--- src/rtl/mips_pkg.sv ---
// Shared MIPS memory-stage definitions: load/store opcodes, LSU state encoding
// and access sizes.
package mips_pkg;

  localparam logic [5:0] OP_LBU = 6'h24;
  localparam logic [5:0] OP_LHU = 6'h25;
  localparam logic [5:0] OP_LW  = 6'h23;
  localparam logic [5:0] OP_SB  = 6'h28;
  localparam logic [5:0] OP_SH  = 6'h29;
  localparam logic [5:0] OP_SW  = 6'h2B;

  typedef enum logic [1:0] {
    S_IDLE,
    S_ACCESS,
    S_RESP
  } lsu_state_t;

  typedef enum logic [1:0] {
    SZ_BYTE,
    SZ_HALF,
    SZ_WORD
  } lsu_size_t;

endpackage

--- src/rtl/lsu_lane_align.sv ---
// Byte-lane steering for a little-endian word bus: byte enables and replicated
// write data for stores, zero-extended lane extraction for loads.
module lsu_lane_align
  import mips_pkg::*;
(
  input  lsu_size_t   size,
  input  logic [1:0]  lane,
  input  logic [31:0] store_data,
  input  logic [31:0] mem_rdata,
  output logic [3:0]  mem_be,
  output logic [31:0] wdata,
  output logic [31:0] load_data
);

  always_comb begin
    mem_be    = 4'b1111;
    wdata     = store_data;
    load_data = mem_rdata;
    case (size)
      SZ_BYTE: begin
        mem_be    = 4'b0001 << lane;
        wdata     = {4{store_data[7:0]}};
        load_data = {24'b0, mem_rdata[{lane, 3'b000} +: 8]};
      end
      // Halfword accesses are already known to be aligned, so only lane[1] matters.
      SZ_HALF: begin
        mem_be    = lane[1] ? 4'b1100 : 4'b0011;
        wdata     = {2{store_data[15:0]}};
        load_data = {16'b0, (lane[1] ? mem_rdata[31:16] : mem_rdata[15:0])};
      end
      default: begin
        mem_be    = 4'b1111;
        wdata     = store_data;
        load_data = mem_rdata;
      end
    endcase
  end

endmodule

--- src/rtl/load_store_unit.sv ---
// MIPS memory-access stage: one load or store per request over a ready
// handshake, with alignment checking, opcode checking and a wait timeout.
module load_store_unit
  import mips_pkg::*;
#(
  parameter int TIMEOUT_CYCLES = 16,
  parameter int CNT_W          = 5
) (
  input  logic        clk,
  input  logic        rst_n,
  input  logic        start,
  input  logic [5:0]  opcode,
  input  logic [31:0] base,
  input  logic [15:0] offset,
  input  logic [31:0] store_data,
  input  logic [4:0]  dest,
  output logic        mem_req,
  output logic        mem_we,
  output logic [31:0] mem_addr,
  output logic [3:0]  mem_be,
  output logic [31:0] mem_wdata,
  input  logic        mem_ready,
  input  logic [31:0] mem_rdata,
  output logic        busy,
  output logic        done,
  output logic        wb_en,
  output logic [4:0]  wb_reg,
  output logic [31:0] wb_data,
  output logic        addr_err,
  output logic        bus_err,
  output logic        illegal_op
);

  lsu_state_t       state_q, state_d;
  logic             mem_req_q, mem_req_d;
  logic             mem_we_q, mem_we_d;
  logic [31:0]      mem_addr_q, mem_addr_d;
  logic [3:0]       mem_be_q, mem_be_d;
  logic [31:0]      mem_wdata_q, mem_wdata_d;
  logic [4:0]       dest_q, dest_d;
  logic [1:0]       lane_q, lane_d;
  lsu_size_t        size_q, size_d;
  logic             load_q, load_d;
  logic [CNT_W-1:0] cnt_q, cnt_d;
  logic             busy_q, busy_d;
  logic             done_q, done_d;
  logic             wb_en_q, wb_en_d;
  logic [4:0]       wb_reg_q, wb_reg_d;
  logic [31:0]      wb_data_q, wb_data_d;
  logic             addr_err_q, addr_err_d;
  logic             bus_err_q, bus_err_d;
  logic             illegal_q, illegal_d;

  logic             op_legal, op_load, misaligned;
  lsu_size_t        op_size, al_size;
  logic [31:0]      ea;
  logic [1:0]       al_lane;
  logic [3:0]       al_be;
  logic [31:0]      al_wdata, al_load;

  assign ea = base + {{16{offset[15]}}, offset};

  always_comb begin
    op_legal = 1'b1;
    op_load  = 1'b0;
    op_size  = SZ_WORD;
    case (opcode)
      OP_LBU:  begin op_load = 1'b1; op_size = SZ_BYTE; end
      OP_LHU:  begin op_load = 1'b1; op_size = SZ_HALF; end
      OP_LW:   begin op_load = 1'b1; op_size = SZ_WORD; end
      OP_SB:   op_size = SZ_BYTE;
      OP_SH:   op_size = SZ_HALF;
      OP_SW:   op_size = SZ_WORD;
      default: op_legal = 1'b0;
    endcase
  end

  assign misaligned = ((op_size == SZ_HALF) && ea[0]) ||
                      ((op_size == SZ_WORD) && (ea[1:0] != 2'b00));

  // One aligner serves both paths: request decode in IDLE, data extraction in ACCESS.
  assign al_size = (state_q == S_ACCESS) ? size_q : op_size;
  assign al_lane = (state_q == S_ACCESS) ? lane_q : ea[1:0];

  lsu_lane_align u_align (
    .size       (al_size),
    .lane       (al_lane),
    .store_data (store_data),
    .mem_rdata  (mem_rdata),
    .mem_be     (al_be),
    .wdata      (al_wdata),
    .load_data  (al_load)
  );

  always_comb begin
    state_d     = state_q;
    mem_req_d   = mem_req_q;
    mem_we_d    = mem_we_q;
    mem_addr_d  = mem_addr_q;
    mem_be_d    = mem_be_q;
    mem_wdata_d = mem_wdata_q;
    dest_d      = dest_q;
    lane_d      = lane_q;
    size_d      = size_q;
    load_d      = load_q;
    cnt_d       = cnt_q;
    done_d      = 1'b0;
    wb_en_d     = 1'b0;
    wb_reg_d    = wb_reg_q;
    wb_data_d   = wb_data_q;
    addr_err_d  = addr_err_q;
    bus_err_d   = bus_err_q;
    illegal_d   = illegal_q;

    case (state_q)
      S_IDLE: begin
        if (start) begin
          if (!op_legal || misaligned) begin
            state_d    = S_RESP;
            done_d     = 1'b1;
            illegal_d  = !op_legal;
            addr_err_d = op_legal;
            bus_err_d  = 1'b0;
            wb_reg_d   = dest;
            wb_data_d  = '0;
          end else begin
            state_d     = S_ACCESS;
            mem_req_d   = 1'b1;
            mem_we_d    = !op_load;
            mem_addr_d  = {ea[31:2], 2'b00};
            mem_be_d    = al_be;
            mem_wdata_d = al_wdata;
            dest_d      = dest;
            lane_d      = ea[1:0];
            size_d      = op_size;
            load_d      = op_load;
            cnt_d       = '0;
          end
        end
      end
      S_ACCESS: begin
        // A ready arriving on the timeout cycle still completes the access.
        if (mem_ready) begin
          state_d    = S_RESP;
          mem_req_d  = 1'b0;
          done_d     = 1'b1;
          wb_en_d    = load_q && (dest_q != 5'd0);
          wb_reg_d   = dest_q;
          wb_data_d  = load_q ? al_load : '0;
          addr_err_d = 1'b0;
          bus_err_d  = 1'b0;
          illegal_d  = 1'b0;
        end else if (cnt_q == CNT_W'(TIMEOUT_CYCLES - 1)) begin
          state_d    = S_RESP;
          mem_req_d  = 1'b0;
          done_d     = 1'b1;
          wb_reg_d   = dest_q;
          wb_data_d  = '0;
          addr_err_d = 1'b0;
          bus_err_d  = 1'b1;
          illegal_d  = 1'b0;
        end else begin
          cnt_d = cnt_q + 1'b1;
        end
      end
      S_RESP: begin
        state_d = S_IDLE;
      end
      default: begin
        state_d   = S_IDLE;
        mem_req_d = 1'b0;
      end
    endcase

    busy_d = (state_d != S_IDLE);
  end

  always_ff @(posedge clk) begin
    if (!rst_n) begin
      state_q     <= S_IDLE;
      mem_req_q   <= 1'b0;
      mem_we_q    <= 1'b0;
      mem_addr_q  <= '0;
      mem_be_q    <= '0;
      mem_wdata_q <= '0;
      dest_q      <= '0;
      lane_q      <= '0;
      size_q      <= SZ_BYTE;
      load_q      <= 1'b0;
      cnt_q       <= '0;
      busy_q      <= 1'b0;
      done_q      <= 1'b0;
      wb_en_q     <= 1'b0;
      wb_reg_q    <= '0;
      wb_data_q   <= '0;
      addr_err_q  <= 1'b0;
      bus_err_q   <= 1'b0;
      illegal_q   <= 1'b0;
    end else begin
      state_q     <= state_d;
      mem_req_q   <= mem_req_d;
      mem_we_q    <= mem_we_d;
      mem_addr_q  <= mem_addr_d;
      mem_be_q    <= mem_be_d;
      mem_wdata_q <= mem_wdata_d;
      dest_q      <= dest_d;
      lane_q      <= lane_d;
      size_q      <= size_d;
      load_q      <= load_d;
      cnt_q       <= cnt_d;
      busy_q      <= busy_d;
      done_q      <= done_d;
      wb_en_q     <= wb_en_d;
      wb_reg_q    <= wb_reg_d;
      wb_data_q   <= wb_data_d;
      addr_err_q  <= addr_err_d;
      bus_err_q   <= bus_err_d;
      illegal_q   <= illegal_d;
    end
  end

  assign mem_req    = mem_req_q;
  assign mem_we     = mem_we_q;
  assign mem_addr   = mem_addr_q;
  assign mem_be     = mem_be_q;
  assign mem_wdata  = mem_wdata_q;
  assign busy       = busy_q;
  assign done       = done_q;
  assign wb_en      = wb_en_q;
  assign wb_reg     = wb_reg_q;
  assign wb_data    = wb_data_q;
  assign addr_err   = addr_err_q;
  assign bus_err    = bus_err_q;
  assign illegal_op = illegal_q;

endmodule

--- config.mk ---
export PLATFORM = asap7
export DESIGN_NAME = load_store_unit
export DESIGN_NICKNAME = d
export VERILOG_FILES = /design/src/rtl/mips_pkg.sv /design/src/rtl/lsu_lane_align.sv /design/src/rtl/load_store_unit.sv
export SDC_FILE = /design/constraint.sdc
export NUM_CORES = 1
export LEC_CHECK = 0
export BUFFER_PORTS_ARGS = -buffer_cell BUFx2_ASAP7_75t_R
export CAP_MARGIN = 40
export CORE_MARGIN = 1.5
export CORE_UTILIZATION = 53
export CORNER = WC
export DETAILED_ROUTE_END_ITERATION = 10
export PLACE_DENSITY = 0.8
export SLEW_MARGIN = 10
export SYNTH_ARGS = -nofsm -noshare
export SYNTH_HDL_FRONTEND = slang
export SYNTH_SLANG_ARGS = --single-unit
--- constraint.sdc ---
# times in ps, capacitances in fF
create_clock -name clk -period 630 [get_ports clk]
set_input_delay 126 -clock clk [delete_from_list [all_inputs] [get_ports clk]]
set_output_delay 126 -clock clk [all_outputs]
set_load 2 [all_outputs]
==> results.json, run 1 <==
{
  "worstSetupPathType": "flip-flop to flip-flop",
  "wl_per_cell_um": 2.23,
  "wl_m3_mm": 1.33,
  "p_per_area_mw_per_mm2": 3620,
  "crit_fanout": 14,
  "hold_end": "wb_data[16]$_SDFFE_PN0P_",
  "drive_gt1_frac": 0.522,
  "critPathRequiredTime_ps": 729,
  "placed_cells": 1251,
  "top_layer": "M5",
  "vdd_ir_drop_max_mv": 1.98,
  "rr_startpoint": "state_q[1]$_SDFF_PN0_",
  "outcome": "finished clean",
  "m4_length_um": 288,
  "placement.io_buffers": 237,
  "maxCapViolations": 0,
  "syn-instance-count": 1022,
  "grt_max_degree": 74,
  "path_common_cell": "NAND2x1",
  "worstSetupEndpointType": "flip-flop",
  "hold_depth": 2,
  "cpPeakStageDelay_ps": 126,
  "wl_m2_mm": 1.01,
  "crit_chain": "NAND2x1 > BUFx2 > OR3x1 > NAND2x1 > AND3x1 > OA211x2",
  "gr-total-overflow": 0,
  "gp_routability_congestion": 0.569,
  "dr.pass1.iters": 4,
  "drc": 0,
  "ys_ff_latch": 128,
  "avgSynthCellArea_um2": 0.120,
  "worstHoldStart": "mem_rdata[16]",
  "clk_pin_slew_worst_paths_ps": 21,
  "via_per_inst": 7.37,
  "slew_headroom": 0.395,
  "r2r_cells": 6,
  "drt_iter0_drc": 250,
  "cp_data_arrival_time_ps": 616,
  "nets": 1288,
  "whs_ps": 42.9,
  "period_minus_slack_ps": 517,
  "dr_total_vias": 9428,
  "tns_ps": 0,
  "hold_viol_final": 0,
  "rrSetupSlack_ps": 113,
  "clkSinkCount": 128,
  "fmax_ghz": 1.93,
  "utilization": 0.620,
  "worstMarginPinSlew_ps": 194,
  "io_pins": 240,
  "yosysUniqueCellTypes": 44,
  "p_leak_nw": 1870,
  "seq_area_frac_synth": 0.305,
  "slew_violations": 0,
  "syn_to_final_growth_pct": 14.1,
  "r2r_end": "cnt_q[2]$_SDFFE_PN0P_",
  "groute.usage.overall": 0.101,
  "fp.dieH_um": 18.2,
  "insertion_delay_ps": 122,
  "htree_num_levels": 4,
  "cts_setup_buffers": 0,
  "initial_utilization": 0.543,
  "cts_root_buf": "BUFx4",
  "ant_nets": 0,
  "fin_skew_ps": 7.38,
  "wirelength_mm": 2.86,
  "setup_viol": 0,
  "antenna_cells": 0,
  "rows": 55,
  "grt_pass1_vias": 8647,
  "yosys_warnings": 1,
  "dieArea_um2": 331,
  "fin_cells": 1280,
  "start_kind": "flip-flop",
  "hpwl_mm": 2.31,
  "rsz0062_at_grt": "false",
  "hold_class": "input pin to flip-flop",
  "grt_first_pass_wirelength_mm": 4.32,
  "cts_buffer_depth": 2,
  "period_share": 0.821,
  "placeableCoreArea_um2": 225,
  "cts_resized": 0,
  "cts_tree": "done",
  "cts_buffers": 17,
  "netlist_area_um2": 122,
  "slowest_stage": "DFFHQNx1",
  "hold_buffers": 0,
  "die_w_um": 18.2
}
[cells in the mapped netlist (all sizes together)]
library cell  count  area [µm²]
OR2              24        2.10
OR3              11       0.962
AOI211            8        1.40
AO211             2       0.467
AO21             84        7.35
AND4              8       0.831
FA                1       0.204
XOR2             30        4.88
INV             138        6.04
AO22              6       0.787
MAJ              12        1.57
NAND3             4       0.642
AOI221            2       0.408
AND5              5       0.583
OAI21             2       0.233
OA211            80        9.33
NOR3              1       0.160
AO32             31        3.62
TIELO             1      0.0437
AND3             29        2.65
XNOR2            31        4.99
OA31              2       0.437
DFFHQN          128        37.3
OR4               6       0.612
OAI22             2       0.292
AOI21            11        1.28
NOR2             16        1.46
OA21             50        5.10
OR5               4       0.467
AO222             7        1.22
NAND2            36        3.15
BUF             148        11.4
AND2             79        6.91
AOI22             3       0.437
OA22              2       0.292
AO221            18        2.62
[cells in the final DEF, fill, tap and decap left out, types with 3 or more instances in the layout]
cell type and n:
MAJx2 12, OR5x1 4, OR4x1 6, BUFx10 20
AND4x1 7, AND3x1 28, AO222x2 7, AOI21x1 11
AO21x1 84, NAND3x1 4, BUFx2 253, OA21x2 50
BUFx3 4, OA211x2 80, BUFx6f 10, NAND2x1 36
AOI22x1 3, AO22x1 6, AOI211x1 8, XNOR2x2 30
XOR2x1 5, DFFHQNx1 128, AO221x1 18, AND5x1 5
XOR2x2 25, OR3x1 11, OR2x2 24, AO32x1 31
INVx1 138, NOR2x1 15, AND2x2 79
[through the flow]
step                setup slack (ps)  power, mW  area [µm²]
floorplan                       29.7      0.285         122
global placement                15.5      0.310         134
detailed placement              10.7      0.311         134
CTS                              118      0.507         140
global route                    95.4      0.518         140
finish                           113      0.506         140
[cell families (layout without fill, tap and decap cells)]
logic type	Yosys count	in the layout	synth area share
fa+ha+maj	13	13	0.0145
xor+xnor	61	61	0.0807
flops	128	128	0.305
buf+inv	286	433	0.143
compound gates	310	310	0.288
simple gates	223	223	0.168
other cells	1	2	0.000358
[power breakdown]
group          switching, mW  internal, mW  total, mW
logic                 0.0489        0.0566      0.107
registers            0.00190         0.196      0.198
clock network         0.0713         0.130      0.201
[how the worst max path moves through the flow]
| stage | startpoint | to | slack (ps) | cells after the start |
|---|---|---|---|---|
| after detailed placement | offset[0] | mem_addr[28]$_SDFFE_PN0P_ | 11 | 11 |
| after global placement | offset[0] | mem_addr[16]$_SDFFE_PN0P_ | 15 | 11 |
| after CTS | state_q[1]$_SDFF_PN0_ | cnt_q[2]$_SDFFE_PN0P_ | 118 | 6 |
| after global routing | state_q[0]$_SDFF_PN0_ | cnt_q[2]$_SDFFE_PN0P_ | 95 | 7 |
| final | state_q[1]$_SDFF_PN0_ | cnt_q[2]$_SDFFE_PN0P_ | 113 | 6 |
| after floorplan | offset[0] | mem_addr[16]$_SDFFE_PN0P_ | 30 | 11 |
[area by class of cell]
type / instances / area [µm²]
fillers: 1239 / 85.7
multi-input cells: 607 / 67.5
flip-flops and latches: 128 / 37.3
repair buffers: 266 / 20.3
inverters: 138 / 6.04
clock buffers: 27 / 5.07
well taps: 110 / 3.21
clock inverters: 2 / 0.146
tie cells: 2 / 0.0875
[routing by layer]
metal,track usage,vias up
M1,-,3703
M2,0.217,4886
M3,0.200,665
M4,0.0279,174
M5,0.0510,0
M6,0,0
M7,0,-
[critical path, delay by kind of cell, from the launching register on]
family | cells | cell delay [ps]
buf+inv | 1 | 79
compound gates | 1 | 38
simple gates | 4 | 249
flops | 1 | 126
Note: power is estimated with default switching activity, not from simulation.
==> run 2, diff against run 1 <==
--- a/config.mk
+++ b/config.mk
@@ -5,13 +5,14 @@
 export SDC_FILE = /design/constraint.sdc
 export NUM_CORES = 1
 export LEC_CHECK = 0
+export ABC_AREA = 1
 export BUFFER_PORTS_ARGS = -buffer_cell BUFx2_ASAP7_75t_R
 export CAP_MARGIN = 40
 export CORE_MARGIN = 1.5
 export CORE_UTILIZATION = 53
 export CORNER = WC
 export DETAILED_ROUTE_END_ITERATION = 10
-export PLACE_DENSITY = 0.8
+export PLACE_DENSITY = 0.79
 export SLEW_MARGIN = 10
 export SYNTH_ARGS = -nofsm -noshare
 export SYNTH_HDL_FRONTEND = slang
==> constraint.sdc (replaced) <==
# times in ps, capacitances in fF
create_clock -name clk -period 540 [get_ports clk]
set_input_delay 108 -clock clk [delete_from_list [all_inputs] [get_ports clk]]
set_output_delay 108 -clock clk [all_outputs]
set_load 2 [all_outputs]
==> run 2 against run 1 <==
Effect of this change:
- combinational power increased by 61%
- critical path type unchanged
- maximum frequency increased by 2.3%
- clock-buffer cell count decreased by 6
- highest routed layer unchanged
- largest cell class unchanged
- final area increased by 24%
- critical endpoint is now wb_data[27]$_SDFFE_PN0P_
==> results.json, run 2 <==
{
  "slew_headroom": 0.428,
  "fp.dieH_um": 19.4,
  "worstMarginPinSlew_ps": 183,
  "synth_commonest_cells": "INVx1 (201), NAND2x1 (160), AOI21x1 (144)",
  "worstSetupPathType": "flip-flop to flip-flop",
  "cts_tree": "done",
  "placeableCoreArea_um2": 265,
  "yosysTopAreaCell": "DFFHQNx1",
  "clkSinkCount": 128,
  "crit_fanout": 14,
  "wl_m2_mm": 1.21,
  "synthArstFlopShare": 0,
  "crit_chain": "BUFx2 > INVx1 > OR3x1 > AO21x1 > AND3x1 > NAND2x2 > NAND2x2 > BUFx6f > OAI22x1",
  "nets": 1625,
  "fill_cells": 1491,
  "cts_buffer_depth": 2,
  "io_pins": 240,
  "start_kind": "flip-flop",
  "yosysUniqueCellTypes": 39,
  "p_per_area_mw_per_mm2": 3880,
  "synth_compound_area_frac": 0.321,
  "pre_cts_slack_ps": -37.7,
  "utilization": 0.651,
  "regArea_um2": 37.3,
  "avgSynthCellArea_um2": 0.117,
  "cp_data_arrival_time_ps": 604,
  "synth-xor-area-share": 0.0719,
  "grt_pass1_vias": 10418,
  "mostFrequentLayoutCell": "BUFx2",
  "setup_slack_ps": 34.2,
  "m4_length_um": 314,
  "setup_viol": 0,
  "fin_skew_ps": 9.76,
  "period_share": 0.937,
  "rows": 60,
  "syn-instance-count": 1219,
  "placed_cells": 1595,
  "syn_to_final_growth_pct": 20.7,
  "hold_viol_final": 0,
  "cpPeakStageDelay_ps": 93,
  "clk_pin_slew_worst_paths_ps": 26,
  "drive_gt1_frac": 0.336,
  "grt_max_degree": 40,
  "seq_area_frac_synth": 0.261,
  "antenna_cells": 0,
  "hold_class": "input pin to flip-flop",
  "mostFrequentLayoutCells": "BUFx2 (274), INVx1 (199), NAND2x1 (159)",
  "drt_iter0_drc": 118,
  "fmax_ghz": 1.98,
  "critPathRequiredTime_ps": 638,
  "htree_num_levels": 4,
  "hpwl_mm": 2.82,
  "path_common_cell": "NAND2x2",
  "initial_utilization": 0.539,
  "placement.io_buffers": 237,
  "yosys.area.top_type_share": 0.261,
  "cts_resized": 0,
  "ys.flop_type": "DFFHQNx1",
  "grt_first_pass_wirelength_mm": 5.23,
  "wirelength_mm": 3.32,
  "groute.usage.overall": 0.106,
  "outcome": "finished clean",
  "cts_root_buf": "BUFx4",
  "wl_m3_mm": 1.64,
  "gp_routability_congestion": 0.581,
  "fin_cells": 1630,
  "yosys.area_share.simple": 0.247,
  "ys_ff_latch": 128,
  "dr_total_vias": 11012,
  "drc": 0,
  "slew_violations": 0,
  "slowest_stage": "DFFHQNx1",
  "p_leak_nw": 2170,
  "period_minus_slack_ps": 506,
  "netlist_area_um2": 143,
  "insertion_delay_ps": 124,
  "via_per_inst": 6.76,
  "yosys_warnings": 1,
  "dr.pass1.iters": 4,
  "multiInputGateArea_um2": 91.8,
  "die_w_um": 19.4,
  "gr-total-overflow": 0,
  "rsz0062_at_grt": "false",
  "vdd_ir_drop_max_mv": 2.87,
  "synth_comb_area_leader": "compound AO/OA/AOI/OAI gates",
  "worstSetupEndpointType": "flip-flop",
  "worst-path-buf-inv": 3,
  "netlist_top_cells_area": "DFFHQNx1 (26%), AOI21x1 (12%), NAND2x1 (9.8%), OAI21x1 (8.6%), NOR2x1 (7.2%)",
  "wl_per_cell_um": 2.04,
  "maxCapViolations": 0,
  "synthAdderAreaFrac": 0.00143,
  "ant_nets": 0,
  "dieArea_um2": 377,
  "yosysMostFrequentCell": "INVx1",
  "cp_top_family": "simple AND/OR/NAND/NOR gates",
  "cts_buffers": 17
}
==> run 2: what timing repair did <==
| action | CTS | global route |
|---|---|---|
| hold buffers | 0 | 0 |
| setup endpoints to repair | 1 | 0 |
| setup buffers | 3 | 0 |
==> run 2: worst min-delay path: cells and delay by family <==
kind / cells / cell delay [ps]
AOI/OAI and AO/OA: 2 / 30
buffers and inverters: 1 / 26
==> run 2: cells by family after synthesis <==
kind of cell	after synthesis
buffers and inverters	256
xor gates and xnor gates	64
AOI/OAI and AO/OA	390
and+or+nand+nor	379
other	1
adders and majority gates	1
DFF	128
==> run 2: power breakdown <==
part	switching, mW	internal [mW]	total [mW]
sequential	0.00200	0.227	0.229
combinational	0.102	0.0690	0.172
clock	0.107	0.160	0.268
total	0.211	0.456	0.669
==> run 2: final cells by class <==
| cell class | count | share of cell area |
|---|---|---|
| clock buffers | 21 | 0.0278 |
| repair buffers | 307 | 0.138 |
| well taps | 120 | 0.0203 |
| tie cells | 2 | 0.000507 |
| multi-input cells | 834 | 0.532 |
| flip-flops and latches | 128 | 0.216 |
| inverters | 207 | 0.0539 |
| clock inverters | 11 | 0.0108 |
==> run 2: final timing paths <==
kind                            startpoint                  endpoint  slack (ps)  cells past startpoint
setup / recovery     state_q[1]$_SDFF_PN0_  wb_data[27]$_SDFFE_PN0P_          34                      9
hold / removal               mem_rdata[14]  wb_data[14]$_SDFFE_PN0P_          17                      3
setup reg to reg     state_q[1]$_SDFF_PN0_  wb_data[27]$_SDFFE_PN0P_          34                      9
hold reg to reg   wb_data[28]$_SDFFE_PN0P_  wb_data[28]$_SDFFE_PN0P_          75                      1
==> run 2: per-layer routing <==
metal	global-route usage	up-vias	part of all wire
M7	0	-	0
M6	0	0	0
M5	0.0330	0	0.046
M4	0.0294	132	0.094
M3	0.218	597	0.49
M2	0.233	5819	0.37
M1	-	4464	-
==> run 2: stage by stage <==
stage	hold WS (ps)	setup TNS (ps)	area (µm²)	total power, mW
final	16.6	0	172	0.669
after detailed placement	75.2	-3235	166	0.409
after global routing	10.3	0	172	0.686
after global placement	74.9	-2608	166	0.408
after floorplan	72.9	-7989	144	0.369
after CTS	13.6	0	172	0.672
